==> config.mk <==
export PLATFORM = ihp-sg13g2
export DESIGN_NAME = hazard_stall_unit
export DESIGN_NICKNAME = d
export VERILOG_FILES = /design/src/rtl/hazard_stall_unit_pkg.sv /design/src/rtl/hazard_stall_unit_cmp.sv /design/src/rtl/hazard_stall_unit.sv
export SDC_FILE = /design/constraint.sdc
export NUM_CORES = 1
export LEC_CHECK = 0
export ABC_CLOCK_PERIOD_IN_PS = 1600
export BUFFER_PORTS_ARGS = -buffer_cell sg13g2_buf_1
export CAP_MARGIN = 20
export CORE_AREA = 22 22 85 88
export CTS_CLUSTER_DIAMETER = 50
export DETAILED_ROUTE_END_ITERATION = 6
export DIE_AREA = 0 0 107 110
export HOLD_SLACK_MARGIN = 0.05
export PLACE_DENSITY = 0.65
export SYNTH_ARGS = -nofsm -noshare
export SYNTH_HDL_FRONTEND = slang
export SYNTH_HIERARCHICAL = 1
export SYNTH_SLANG_ARGS = --single-unit
==> constraint.sdc <==
create_clock -name clk -period 1.6 [get_ports clk]
set_input_delay 0.32 -clock clk [delete_from_list [all_inputs] [get_ports clk]]
set_output_delay 0.32 -clock clk [all_outputs]
set_load 0.01 [all_outputs]
==> src/rtl/hazard_stall_unit_pkg.sv <==
// Shared types and constants for the D-stage hazard resolver.
package hazard_stall_unit_pkg;

    localparam int REG_W = 5;

    typedef logic [1:0] tnew_t;
    typedef logic [1:0] fwd_sel_t;

    localparam fwd_sel_t   FWD_RF    = 2'd0;
    localparam fwd_sel_t   FWD_M     = 2'd1;
    localparam fwd_sel_t   FWD_E     = 2'd2;
    localparam logic [1:0] TUSE_NONE = 2'd3;

    // Tnew ages by one per stage and saturates at zero rather than wrapping to 3.
    function automatic tnew_t tnew_decay(input tnew_t t);
        return (t == 2'd0) ? 2'd0 : t - 2'd1;
    endfunction

endpackage

==> src/rtl/hazard_stall_unit_cmp.sv <==
// Single-operand check against the E and M shadow records: stall request and forward select.
module hazard_cmp
    import hazard_stall_unit_pkg::*;
#(
    parameter int REG_W = hazard_stall_unit_pkg::REG_W
) (
    input  logic [REG_W-1:0] reg_i,
    input  logic [1:0]       tuse_i,
    input  logic [REG_W-1:0] wa_e_i,
    input  tnew_t            tnew_e_i,
    input  logic [REG_W-1:0] wa_m_i,
    input  tnew_t            tnew_m_i,
    output logic             hazard_o,
    output fwd_sel_t         fwd_sel_o
);

    logic reg_live;
    logic hit_e;
    logic hit_m;

    always_comb begin
        reg_live = (reg_i != '0);
        hit_e    = reg_live && (reg_i == wa_e_i);
        hit_m    = reg_live && (reg_i == wa_m_i);

        hazard_o = (hit_e && (tuse_i < tnew_e_i)) ||
                   (hit_m && (tuse_i < tnew_m_i));

        // The E record is the younger writer, so it wins over M.
        fwd_sel_o = FWD_RF;
        if (hit_e && (tnew_e_i == 2'd0)) begin
            fwd_sel_o = FWD_E;
        end else if (hit_m && (tnew_m_i == 2'd0)) begin
            fwd_sel_o = FWD_M;
        end
    end

endmodule

==> src/rtl/hazard_stall_unit.sv <==
// D-stage stall/forward resolver with E/M shadow records.
// Optional stall cycle counter port stall_cnt is built only when HAZARD_PERF_EN is defined.
module hazard_stall_unit
    import hazard_stall_unit_pkg::*;
#(
    parameter int REG_W = hazard_stall_unit_pkg::REG_W
) (
    input  logic             clk,
    input  logic             reset,
    input  logic [REG_W-1:0] rs_D,
    input  logic [REG_W-1:0] rt_D,
    input  logic [1:0]       Tuse_rs,
    input  logic [1:0]       Tuse_rt,
    input  tnew_t            Tnew_D,
    input  logic [REG_W-1:0] wa_D,
    output logic             stall,
    output fwd_sel_t         fwd_rs_D,
    output fwd_sel_t         fwd_rt_D
`ifdef HAZARD_PERF_EN
    ,
    output logic [31:0]      stall_cnt
`endif
);

    logic [REG_W-1:0] wa_e_q, wa_e_d;
    logic [REG_W-1:0] wa_m_q, wa_m_d;
    tnew_t            tnew_e_q, tnew_e_d;
    tnew_t            tnew_m_q, tnew_m_d;
    logic             haz_rs, haz_rt;

    hazard_cmp #(.REG_W(REG_W)) u_cmp_rs (
        .reg_i     (rs_D),
        .tuse_i    (Tuse_rs),
        .wa_e_i    (wa_e_q),
        .tnew_e_i  (tnew_e_q),
        .wa_m_i    (wa_m_q),
        .tnew_m_i  (tnew_m_q),
        .hazard_o  (haz_rs),
        .fwd_sel_o (fwd_rs_D)
    );

    hazard_cmp #(.REG_W(REG_W)) u_cmp_rt (
        .reg_i     (rt_D),
        .tuse_i    (Tuse_rt),
        .wa_e_i    (wa_e_q),
        .tnew_e_i  (tnew_e_q),
        .wa_m_i    (wa_m_q),
        .tnew_m_i  (tnew_m_q),
        .hazard_o  (haz_rt),
        .fwd_sel_o (fwd_rt_D)
    );

    assign stall = haz_rs | haz_rt;

    always_comb begin
        wa_e_d   = wa_D;
        tnew_e_d = Tnew_D;
        if (stall) begin
            wa_e_d   = '0;
            tnew_e_d = 2'd0;
        end
        wa_m_d   = wa_e_q;
        tnew_m_d = tnew_decay(tnew_e_q);
    end

    always_ff @(posedge clk) begin
        if (reset) begin
            wa_e_q   <= '0;
            tnew_e_q <= 2'd0;
            wa_m_q   <= '0;
            tnew_m_q <= 2'd0;
        end else begin
            wa_e_q   <= wa_e_d;
            tnew_e_q <= tnew_e_d;
            wa_m_q   <= wa_m_d;
            tnew_m_q <= tnew_m_d;
        end
    end

`ifdef HAZARD_PERF_EN
    logic [31:0] stall_cnt_q, stall_cnt_d;

    always_comb begin
        stall_cnt_d = stall ? stall_cnt_q + 32'd1 : stall_cnt_q;
    end

    always_ff @(posedge clk) begin
        if (reset) begin
            stall_cnt_q <= 32'd0;
        end else begin
            stall_cnt_q <= stall_cnt_d;
        end
    end

    assign stall_cnt = stall_cnt_q;
`endif

endmodule

==> insert_results.sql, run 1 <==
INSERT INTO impl_metrics (metric_group, metric, value, unit) VALUES
('grt', 'wire_length_of_the_first_global_routing_pass', '4644', 'um'),
('clock_tree', 'clk-insertion-delay-late', '0.17', 'ns'),
('route', 'drt-pass1-iter-count', '4', ''),
('route', 'drt-metal2-wl', '1690', 'um'),
('sta', 'finalHoldViolCount', '0', ''),
('clock_tree', 'worst_setup_hold_path_clk_slew', '0.07', 'ns'),
('yosys', 'synthesis.yosys.warnings', '5', ''),
('critical_path', 'slowest_stage', 'nor3_1', ''),
('grt', 'grt_remaining_overflow', '0', ''),
('critical_path', 'path_cells', 'buf_1 -> xor2_1 -> nor3_1 -> nand4_1 -> o21ai_1 -> or2_2 -> buf_1', ''),
('clock_tree', 'ctsLongestPathBuffers', '2', ''),
('finish', 'fin_nets', '162', ''),
('yosys', 'mappedNetlistArea', '1604', 'um^2'),
('yosys', 'yosysSeqAreaShare', '0.4276', ''),
('finish', 'layout_overhead_on_the_synthesized_area', '19.80', '%'),
('sta', 'worst_pin_slew', '0.1996', 'ns'),
('placed_design', 'numPlacedInstances', '134', ''),
('floorplan', 'die_h', '110', 'um'),
('critical_path', 'path_max_fanout', '3', ''),
('placed_design', 'port-buffer-count', '27', ''),
('finish', 'final_layout_size_suffix_gt1_frac', '0.1095', ''),
('grt', 'first_global_vias', '742', ''),
('floorplan', 'core_area', '4041', 'um^2'),
('critical_path', 'crit_path_max_incr_delay', '0.19', 'ns'),
('hold_path', 'min-delay-start', 'wa_D[0]', ''),
('route', 'wl_metal4', '84', 'um'),
('sta', 'post-route-period-util', '0.9495', ''),
('finish', 'commonest_non_fill_non_tap_cells_in_the_layout', 'buf_1 (27), xor2_1 (20), dfrbpq_1 (14), tiehi (14), nor2b_1 (9)', ''),
('yosys', 'synth-compound-area-share', '0.03394', ''),
('clock_tree', 'htree_num_levels', '1', ''),
('critical_path', 'start_kind', 'input pin', ''),
('route', 'wl', '2873', 'um'),
('yosys', 'synth.ff_latch_count', '14', ''),
('yosys', 'synthesis.instances', '94', ''),
('route', 'wire_per_inst', '20.97', 'um'),
('sta', 'fin_worst_hold_slack', '0.2835', 'ns'),
('yosys', 'synth.avg_cell_area', '17.06', 'um^2'),
('sta', 'final_max_tran_viols', '0', ''),
('clock_tree', 'cts-hold-fix-buffers', '0', ''),
('floorplan', 'dieWidth', '107', 'um'),
('power_and_ir_drop', 'vdd.ir_drop.worst', '2576', 'uV'),
('sta', 'timing.max_slew.rel_slack', '0.9204', ''),
('floorplan', 'well_tap_count', '0', ''),
('sta', 'timing.clock.skew', '0.002584', 'ns'),
('yosys', 'synth_mux_area_frac', '0', ''),
('critical_path', 'startpoint', 'rt_D[0]', ''),
('placed_design', 'gp_congestion', '0.4728', ''),
('yosys', 'synth_cell_types', '18', ''),
('floorplan', 'initial_utilization', '0.3969', ''),
('critical_path', 'reg2reg_from', 'wa_m_q[0]', ''),
('job', 'max-cap-violations', '0', ''),
('clock_tree', 'clock_buffers_created_by_tritoncts', '3', ''),
('clock_tree', 'setup_fix_buffers_added_after_clock_tree_synthesis', '0', ''),
('placed_design', 'post-place-ws', '0.09942', 'ns'),
('power_and_ir_drop', 'powerDensity', '355.2', 'nW/um^2'),
('floorplan', 'ioPinCount', '28', ''),
('critical_path', 'cpMostUsedCell', 'buf_1', ''),
('hold_path', 'worstHoldPathType', 'in -> reg', ''),
('status', 'run_status', 'finished clean', ''),
('critical_path', 'cp-end-kind', 'output port', ''),
('grt', 'globalRouteTotalUtil', '0.03648', ''),
('route', 'routed-via-count', '675', ''),
('sta', 'clock.fmax', '658.3', 'MHz'),
('yosys', 'synth_comb_area_leader', 'simple AND/OR/NAND/NOR gates', ''),
('clock_tree', 'cts_tree', 'built', ''),
('floorplan', 'die_area', '11770', 'um^2'),
('sta', 'layout_setup_ws', '0.08085', 'ns'),
('finish', 'fillCellCount', '238', ''),
('grt', 'initial_antenna_violation_count', '0', ''),
('route', 'drc_violation_count_after_routing', '0', ''),
('critical_path', 'critical_path.n_buffers_inverters', '2', '');
cells in the mapped netlist:
library cell / count / area share
xor2_1: 20 / 0.18
dfrbpq_1: 14 / 0.43
nor2b_1: 9 / 0.051
and2_1: 8 / 0.045
nor2_1: 8 / 0.036
nand2b_1: 6 / 0.034
nand3_1: 4 / 0.023
nor4_2: 4 / 0.054
o21ai_1: 4 / 0.023
nor3_2: 3 / 0.031
a21oi_1: 2 / 0.011
and4_2: 2 / 0.020
nand2_1: 2 / 0.0090
nand2b_2: 2 / 0.018
nand4_1: 2 / 0.014
nor3_1: 2 / 0.011
or2_2: 1 / 0.0068
tiehi: 1 / 0.0045
sequential cells by signal (all words and copies together) (netlist names):
register,flops
wa_e_q,5
wa_m_q,5
tnew_e_q,2
tnew_m_q,2
report_power, final:
group | internal (W) | total, W | switching [W]
clock network | 0.0000376 | 0.0000985 | 0.0000608
logic | 0.0000444 | 0.0000874 | 0.0000430
registers | 0.000486 | 0.000496 | 0.0000105
cell families (layout without fill, tap and decap cells):
| logic type | after synthesis | count (layout) |
|---|---|---|
| AND/OR/NAND/NOR | 53 | 53 |
| XOR/XNOR | 20 | 20 |
| flip-flops | 14 | 14 |
| AO/OA/AOI/OAI | 6 | 6 |
| other | 1 | 14 |
| buffers and inverters | 0 | 30 |
layout make-up:
cell class	instances	area, um^2	share of cell area
clock buffers	3	27.22	0.01416
tie cells	14	101.6	0.05288
repair buffers	27	196.0	0.1020
flip-flops and latches	14	685.8	0.3569
multi-input cells	79	910.8	0.4740
worst register-to-register path: stages (launching register included):
cell and delay, ns:
dfrbpq_1 0.21, xor2_1 0.11, nor3_1 0.19, nand4_1 0.16
o21ai_1 0.10, nor3_2 0.11, and2_1 0.09
worst paths after layout:
kind | end | slack, ns | cells after the start
worst min-delay path | wa_e_q[0] | 0.28 | 2
worst max-delay path | stall | 0.08 | 7
worst min register to register | wa_m_q[2] | 0.32 | 1
worst max register to register | wa_e_q[3] | 0.53 | 6
metrics by stage:
step / power, W / area [um^2] / utilization
after global placement: 0.0005885 / 1894 / 0.4688
after global routing: 0.0007092 / 1921 / 0.4755
after CTS: 0.0006863 / 1921 / 0.4755
after floorplan: 0.0005585 / 1698 / -
after detailed placement: 0.0005924 / 1894 / 0.4688
final: 0.0006825 / 1921 / 0.4755
routing by layer:
metal	global-route usage	vias up
Metal4	0	0
Metal1	-	399
Metal2	0.1038	257
Metal3	0.04841	19
Metal5	0	-
No activity file was read; power rests on OpenSTA's default activity.
==> run 2, diff against run 1 <==
==> constraint.sdc (replaced) <==
create_clock -name clk -period 1.6 [get_ports clk]
set_input_delay 0.32 -clock clk [delete_from_list [all_inputs] [get_ports clk]]
set_output_delay 0.32 -clock clk [all_outputs]
set_load 0.005 [all_outputs]
==> run 2 against run 1 <==
  * Sequential power about the same
  * Core utilization unchanged
  * Flip-flop and latch count unchanged
  * Worst hold slack worse by 0.0010 ns
  * Largest power group unchanged
  * Highest routed layer unchanged
==> insert_results.sql, run 2 (synthesized netlist as in run 1, its figures left out) <==
INSERT INTO impl_metrics (metric_group, metric, value, unit) VALUES
('power_and_ir_drop', 'total_switching_power', '0.0001150', 'W'),
('clock_tree', 'clock_buffers_created_by_tritoncts', '3', ''),
('floorplan', 'well_tap_count', '0', ''),
('sta', 'final_max_tran_viols', '0', ''),
('finish', 'fillCellCount', '241', ''),
('critical_path', 'cp-endpoint', 'stall', ''),
('grt', 'globalRouteTotalUtil', '0.03684', ''),
('floorplan', 'core_area', '4041', 'um^2'),
('sta', 'clock.fmax', '671.6', 'MHz'),
('sta', 'worst_pin_slew', '0.1993', 'ns'),
('critical_path', 'slowest_stage', 'nor3_1', ''),
('finish', 'mostFrequentLayoutCell', 'buf_1', ''),
('grt', 'wire_length_of_the_first_global_routing_pass', '4665', 'um'),
('status', 'run_status', 'finished clean', ''),
('clock_tree', 'cts_tree', 'built', ''),
('placed_design', 'place_hpwl', '2526', 'um'),
('placed_design', 'port-buffer-count', '27', ''),
('hold_path', 'worstHoldPathType', 'in -> reg', ''),
('floorplan', 'ioPinCount', '28', ''),
('grt', 'grt_max_degree', '8', ''),
('finish', 'final_area', '1921', 'um^2'),
('route', 'routed-via-count', '669', ''),
('floorplan', 'core.rowCount', '17', ''),
('clock_tree', 'setup_fix_buffers_added_after_clock_tree_synthesis', '0', ''),
('route', 'wl_metal4', '27', 'um'),
('clock_tree', 'ctsLongestPathBuffers', '2', ''),
('hold_path', 'min_path_cells', '2', ''),
('floorplan', 'initial_utilization', '0.3969', ''),
('critical_path', 'cp-end-kind', 'output port', ''),
('placed_design', 'detailed_place.area', '1894', 'um^2'),
('critical_path', 'critical_path_depth', '7', ''),
('route', 'drt_first_iter_violations', '35', ''),
('grt', 'grt_remaining_overflow', '0', ''),
('power_and_ir_drop', 'vdd.ir_drop.worst', '2600', 'uV'),
('route', 'wire_per_inst', '20.99', 'um'),
('sta', 'post-route-period-util', '0.9307', ''),
('critical_path', 'path_cells', 'buf_1 -> xor2_1 -> nor3_1 -> nand4_1 -> o21ai_1 -> or2_2 -> buf_1', ''),
('critical_path', 'criticalPathCategory', 'in -> out', ''),
('finish', 'fin_nets', '162', ''),
('sta', 'setup_viol', '0', ''),
('clock_tree', 'clk-insertion-delay-late', '0.17', 'ns'),
('critical_path', 'start_kind', 'input pin', ''),
('power_and_ir_drop', 'p_seq_frac', '0.727', ''),
('sta', 'grt_setup_unrepaired', 'false', ''),
('sta', 'max_fanout_violation_count', '0', ''),
('finish', 'commonest_non_fill_non_tap_cells_in_the_layout', 'buf_1 (27), xor2_1 (20), dfrbpq_1 (14), tiehi (14), nor2b_1 (9)', ''),
('sta', 'finalHoldViolCount', '0', ''),
('route', 'route.metal3.wl', '1095', 'um'),
('route', 'drc_violation_count_after_routing', '0', ''),
('route', 'via_per_inst', '4.883', ''),
('clock_tree', 'cts-resized-gates', '0', ''),
('finish', 'final_layout_size_suffix_gt1_frac', '0.1095', ''),
('route', 'wl', '2876', 'um'),
('grt', 'initial_antenna_violation_count', '0', ''),
('critical_path', 'reg2reg_from', 'wa_e_q[0]', ''),
('critical_path', 'crit_path_max_incr_delay', '0.19', 'ns'),
('job', 'max-cap-violations', '0', ''),
('grt', 'first_global_vias', '747', ''),
('critical_path', 'timing.rr.end', 'wa_e_q[3]', ''),
('finish', 'layout_overhead_on_the_synthesized_area', '19.80', '%'),
('route', 'drt-metal2-wl', '1753', 'um'),
('clock_tree', 'htree_num_levels', '1', ''),
('floorplan', 'die_area', '11770', 'um^2'),
('power_and_ir_drop', 'internal-power', '0.0005679', 'W'),
('power_and_ir_drop', 'powerDensity', '355.5', 'nW/um^2'),
('clock_tree', 'cts-hold-fix-buffers', '0', ''),
('clock_tree', 'tritoncts_num_sinks', '14', ''),
('critical_path', 'path_max_fanout', '3', ''),
('sta', 'timing.clock.skew', '0.0007273', 'ns'),
('clock_tree', 'worst_setup_hold_path_clk_slew', '0.07', 'ns'),
('finish', 'reg_top3', 'wa_e_q: 5 flops, wa_m_q: 5 flops', ''),
('placed_design', 'gp_congestion', '0.4728', ''),
('power_and_ir_drop', 'switching_share', '0.1684', ''),
('critical_path', 'crit_family', 'simple AND/OR/NAND/NOR gates', ''),
('floorplan', 'dieWidth', '107', 'um'),
('critical_path', 'required', '1.28', 'ns'),
('critical_path', 'regToRegSetupSlack', '0.55', 'ns'),
('critical_path', 'cpMostUsedCell', 'buf_1', ''),
('power_and_ir_drop', 'clock_network_power_share', '0.146', ''),
('critical_path', 'worst_ep_arrival_time', '1.17', 'ns'),
('floorplan', 'die_h', '110', 'um'),
('sta', 'timing.max_slew.rel_slack', '0.9205', ''),
('sta', 'period_needed', '1.489', 'ns'),
('critical_path', 'timing.reg2reg.worst_path_depth', '6', ''),
('route', 'ant_nets', '0', ''),
('critical_path', 'startpoint', 'rt_D[0]', ''),
('power_and_ir_drop', 'comb_power_share', '0.127', ''),
('critical_path', 'critical_path.n_buffers_inverters', '2', ''),
('sta', 'timing.setup.tns', '0', 'ns'),
('sta', 'fin_worst_hold_slack', '0.2824', 'ns'),
('power_and_ir_drop', 'cellLeakagePower', '140.7', 'nW'),
('finish', 'num_antenna_cells', '0', ''),
('hold_path', 'min-delay-start', 'wa_D[0]', ''),
('clock_tree', 'cts.root.buffer_cell', 'buf_2', ''),
('route', 'drt-pass1-iter-count', '4', '');
run 2: layout make-up:
cell class / count / area (um^2) / area share
multi-input combinational: 79 / 910.8 / 0.4740
sequential: 14 / 685.8 / 0.3569
timing repair buffer: 27 / 196.0 / 0.1020
tie: 14 / 101.6 / 0.05288
clock buffer: 3 / 27.22 / 0.01416
run 2: through the flow:
step / std cells / util / power [W] / setup WS (ns)
floorplan: 107 / - / 0.0005580 / 0.4166
global placement: 134 / 0.4688 / 0.0005880 / 0.1377
detailed placement: 134 / 0.4688 / 0.0005920 / 0.1128
CTS: 137 / 0.4755 / 0.0006863 / 0.1091
global route: 137 / 0.4755 / 0.0007096 / 0.01552
finish: 137 / 0.4755 / 0.0006830 / 0.1109
run 2: worst min path at each step:
stage / endpoint / slack, ns
finish: wa_e_q[0] / 0.28
global route: tnew_e_q[0] / 0.27
CTS: wa_e_q[0] / 0.28
detailed placement: wa_m_q[2] / 0.31
global placement: wa_m_q[4] / 0.30
floorplan: tnew_m_q[0] / 0.28
run 2: layer usage:
layer,vias up,track usage,part of all wire
Metal5,-,0,0
Metal4,0,0,0.0094
Metal3,8,0.04936,0.38
Metal2,262,0.1042,0.61
Metal1,399,-,-
run 2: worst register-to-register path: cells and delay by family (launching register included):
family | cells | stage delay [ns]
AOI/OAI and AO/OA | 1 | 0.11
xor gates and xnor gates | 1 | 0.16
DFF | 1 | 0.23
and+or+nand+nor | 4 | 0.45
run 2: power groups by stage:
stage,Combinational [W],Sequential [W],Clock (W)
final,0.0000869,0.000496,0.0000998
after global routing,0.0000972,0.000497,0.000116
after CTS,0.0000865,0.000496,0.000103
after detailed placement,0.0000862,0.000506,0
after global placement,0.0000825,0.000505,0
after floorplan,0.0000558,0.000502,0
==> run 3, diff against run 2 <==
--- a/config.mk
+++ b/config.mk
@@ -8,11 +8,12 @@
 export ABC_CLOCK_PERIOD_IN_PS = 1600
 export BUFFER_PORTS_ARGS = -buffer_cell sg13g2_buf_1
 export CAP_MARGIN = 20
-export CORE_AREA = 22 22 85 88
+export CORE_AREA = 24 24 87 90
 export CTS_CLUSTER_DIAMETER = 50
 export DETAILED_ROUTE_END_ITERATION = 6
-export DIE_AREA = 0 0 107 110
+export DIE_AREA = 0 0 111 114
 export HOLD_SLACK_MARGIN = 0.05
+export MAX_ROUTING_LAYER = Metal4
 export PLACE_DENSITY = 0.65
 export SYNTH_ARGS = -nofsm -noshare
 export SYNTH_HDL_FRONTEND = slang
==> run 3 against run 2 <==
  * Sequential power about the same
  * Routed wire length down 1.7%
  * Design area unchanged
  * Total power shrank 0.40%
  * Combinational power shrank 2%
  * First-iteration DRC count down 29%
  * Via count did not move
  * Worst setup slack better by 0.0025 ns
  * Global-route usage is 0.98 points higher
  * Clock power decreased by 0.7%
  * Die area up 7.5%
  * Clock-buffer cell count stayed put
  * Largest cell class unchanged
  * Highest routed layer unchanged
==> insert_results.sql, run 3 (synthesized netlist as in run 1, its figures left out) <==
INSERT INTO impl_metrics (metric_group, metric, value, unit) VALUES
('finish', 'fin_nets', '162', ''),
('placed_design', 'place_hpwl', '2511', 'um'),
('power_and_ir_drop', 'powerDensity', '354.0', 'nW/um^2'),
('route', 'drc_violation_count_after_routing', '0', ''),
('sta', 'timing.clock.skew', '0.002021', 'ns'),
('route', 'drt_first_iter_violations', '25', ''),
('sta', 'final_max_tran_viols', '0', ''),
('route', 'wl', '2827', 'um'),
('finish', 'num_antenna_cells', '0', ''),
('finish', 'final_layout_size_suffix_gt1_frac', '0.1095', ''),
('hold_path', 'worstHoldPathType', 'in -> reg', ''),
('floorplan', 'initial_utilization', '0.4218', ''),
('sta', 'finalHoldViolCount', '0', ''),
('power_and_ir_drop', 'vdd.ir_drop.worst', '2726', 'uV'),
('status', 'run_status', 'finished clean', ''),
('placed_design', 'port-buffer-count', '27', ''),
('critical_path', 'start_kind', 'input pin', ''),
('finish', 'mostFrequentLayoutCell', 'buf_1', ''),
('route', 'wire_per_inst', '20.64', 'um'),
('floorplan', 'die_area', '12650', 'um^2'),
('sta', 'period_needed', '1.487', 'ns'),
('hold_path', 'min_path_cells', '2', ''),
('clock_tree', 'tritoncts_num_sinks', '14', ''),
('grt', 'first_global_vias', '677', ''),
('clock_tree', 'htree_num_levels', '1', ''),
('sta', 'max_fanout_violation_count', '0', ''),
('sta', 'timing.max_slew.rel_slack', '0.9241', ''),
('power_and_ir_drop', 'cellLeakagePower', '124.5', 'nW'),
('grt', 'wire_length_of_the_first_global_routing_pass', '4471', 'um'),
('grt', 'grt_remaining_overflow', '0', ''),
('finish', 'multiInputGateArea', '910.8', 'um^2'),
('placed_design', 'gp_congestion', '0.6069', ''),
('critical_path', 'path_max_fanout', '3', ''),
('floorplan', 'core_area', '3803', 'um^2'),
('clock_tree', 'cts.root.buffer_cell', 'buf_2', ''),
('clock_tree', 'setup_fix_buffers_added_after_clock_tree_synthesis', '0', ''),
('sta', 'timing.setup.tns', '0', 'ns'),
('floorplan', 'ioPinCount', '28', ''),
('floorplan', 'well_tap_count', '0', ''),
('floorplan', 'dieWidth', '111', 'um'),
('finish', 'commonest_non_fill_non_tap_cells_in_the_layout', 'buf_1 (27), xor2_1 (20), dfrbpq_1 (14), tiehi (14), nor2b_1 (9)', ''),
('sta', 'setup_viol', '0', ''),
('job', 'max-cap-violations', '0', ''),
('sta', 'clock.fmax', '672.7', 'MHz'),
('route', 'route.metal3.wl', '1171', 'um'),
('finish', 'layout.area.seq', '685.8', 'um^2'),
('floorplan', 'die_h', '114', 'um'),
('route', 'drt-metal2-wl', '1619', 'um'),
('grt', 'initial_antenna_violation_count', '0', ''),
('route', 'wl_metal4', '36', 'um'),
('route', 'via_per_inst', '4.883', ''),
('critical_path', 'cp-end-kind', 'output port', ''),
('clock_tree', 'cts_tree', 'built', ''),
('clock_tree', 'clk-insertion-delay-late', '0.17', 'ns'),
('finish', 'layoutNonFillerInstCount', '137', ''),
('critical_path', 'criticalPathCategory', 'in -> out', ''),
('route', 'drt-pass1-iter-count', '4', ''),
('route', 'routed-via-count', '669', ''),
('critical_path', 'timing.reg2reg.worst_path_depth', '6', ''),
('floorplan', 'core.rowCount', '16', ''),
('clock_tree', 'clock_buffers_created_by_tritoncts', '3', ''),
('finish', 'layout_overhead_on_the_synthesized_area', '19.80', '%'),
('sta', 'post-route-period-util', '0.9291', ''),
('power_and_ir_drop', 'report.power.total', '0.0006803', 'W'),
('clock_tree', 'cts-resized-gates', '0', ''),
('grt', 'grt_max_degree', '8', ''),
('clock_tree', 'cts-hold-fix-buffers', '0', ''),
('critical_path', 'required', '1.28', 'ns'),
('grt', 'globalRouteTotalUtil', '0.04664', ''),
('placed_design', 'numPlacedInstances', '134', ''),
('sta', 'worst_pin_slew', '0.1902', 'ns'),
('route', 'ant_nets', '0', ''),
('finish', 'fillCellCount', '227', ''),
('critical_path', 'worst_ep_arrival_time', '1.17', 'ns'),
('clock_tree', 'ctsLongestPathBuffers', '2', ''),
('sta', 'grt_setup_unrepaired', 'false', ''),
('clock_tree', 'worst_setup_hold_path_clk_slew', '0.07', 'ns'),
('finish', 'reg_top3', 'wa_e_q: 5 flops, wa_m_q: 5 flops', '');
run 3: cell counts in the layout (fill, tap and decap cells not counted):
No cell type changed its count.
run 3: final timing paths:
path                  start     endpoint  slack [ns]
setup / recovery    rt_D[0]        stall        0.11
hold / removal      wa_D[2]    wa_e_q[2]        0.28
setup reg to reg  wa_m_q[0]  tnew_e_q[0]        0.55
hold reg to reg   wa_e_q[4]    wa_m_q[4]        0.32
run 3: metrics by stage:
step                      area (um^2)  setup WS, ns  hold slack [ns]    util
final                            1921        0.1134           0.2813  0.5052
after global routing             1921       0.01511           0.2631  0.5052
after CTS                        1921        0.1039           0.2745  0.5052
after detailed placement         1894        0.1059           0.3041  0.4981
after global placement           1894        0.1328           0.3036  0.4981
after floorplan                  1698        0.4166           0.2751       -
run 3: layout make-up:
type / instances / share of cell area
sequential: 14 / 0.3569
tie: 14 / 0.05288
clock buffer: 3 / 0.01416
multi-input combinational: 79 / 0.4740
timing repair buffer: 27 / 0.1020
run 3: metal layers:
metal	track usage	vias to the layer above	part of all wire
Metal3	0.04405	8	0.41
Metal5	-	-	0
Metal2	0.09680	263	0.57
Metal4	0	0	0.013
Metal1	-	398	-
run 3: critical path: stages:
cell and delay, ns:
buf_1 0.10, xor2_1 0.12, nor3_1 0.17, nand4_1 0.15, o21ai_1 0.10, or2_2 0.13, buf_1 0.08
run 3: report_power, final:
part	internal [W]	switching, W	total [W]
logic	0.0000444	0.0000406	0.0000850
registers	0.000486	0.0000102	0.000496
clock network	0.0000376	0.0000614	0.0000991
total	0.000568	0.000112	0.000680
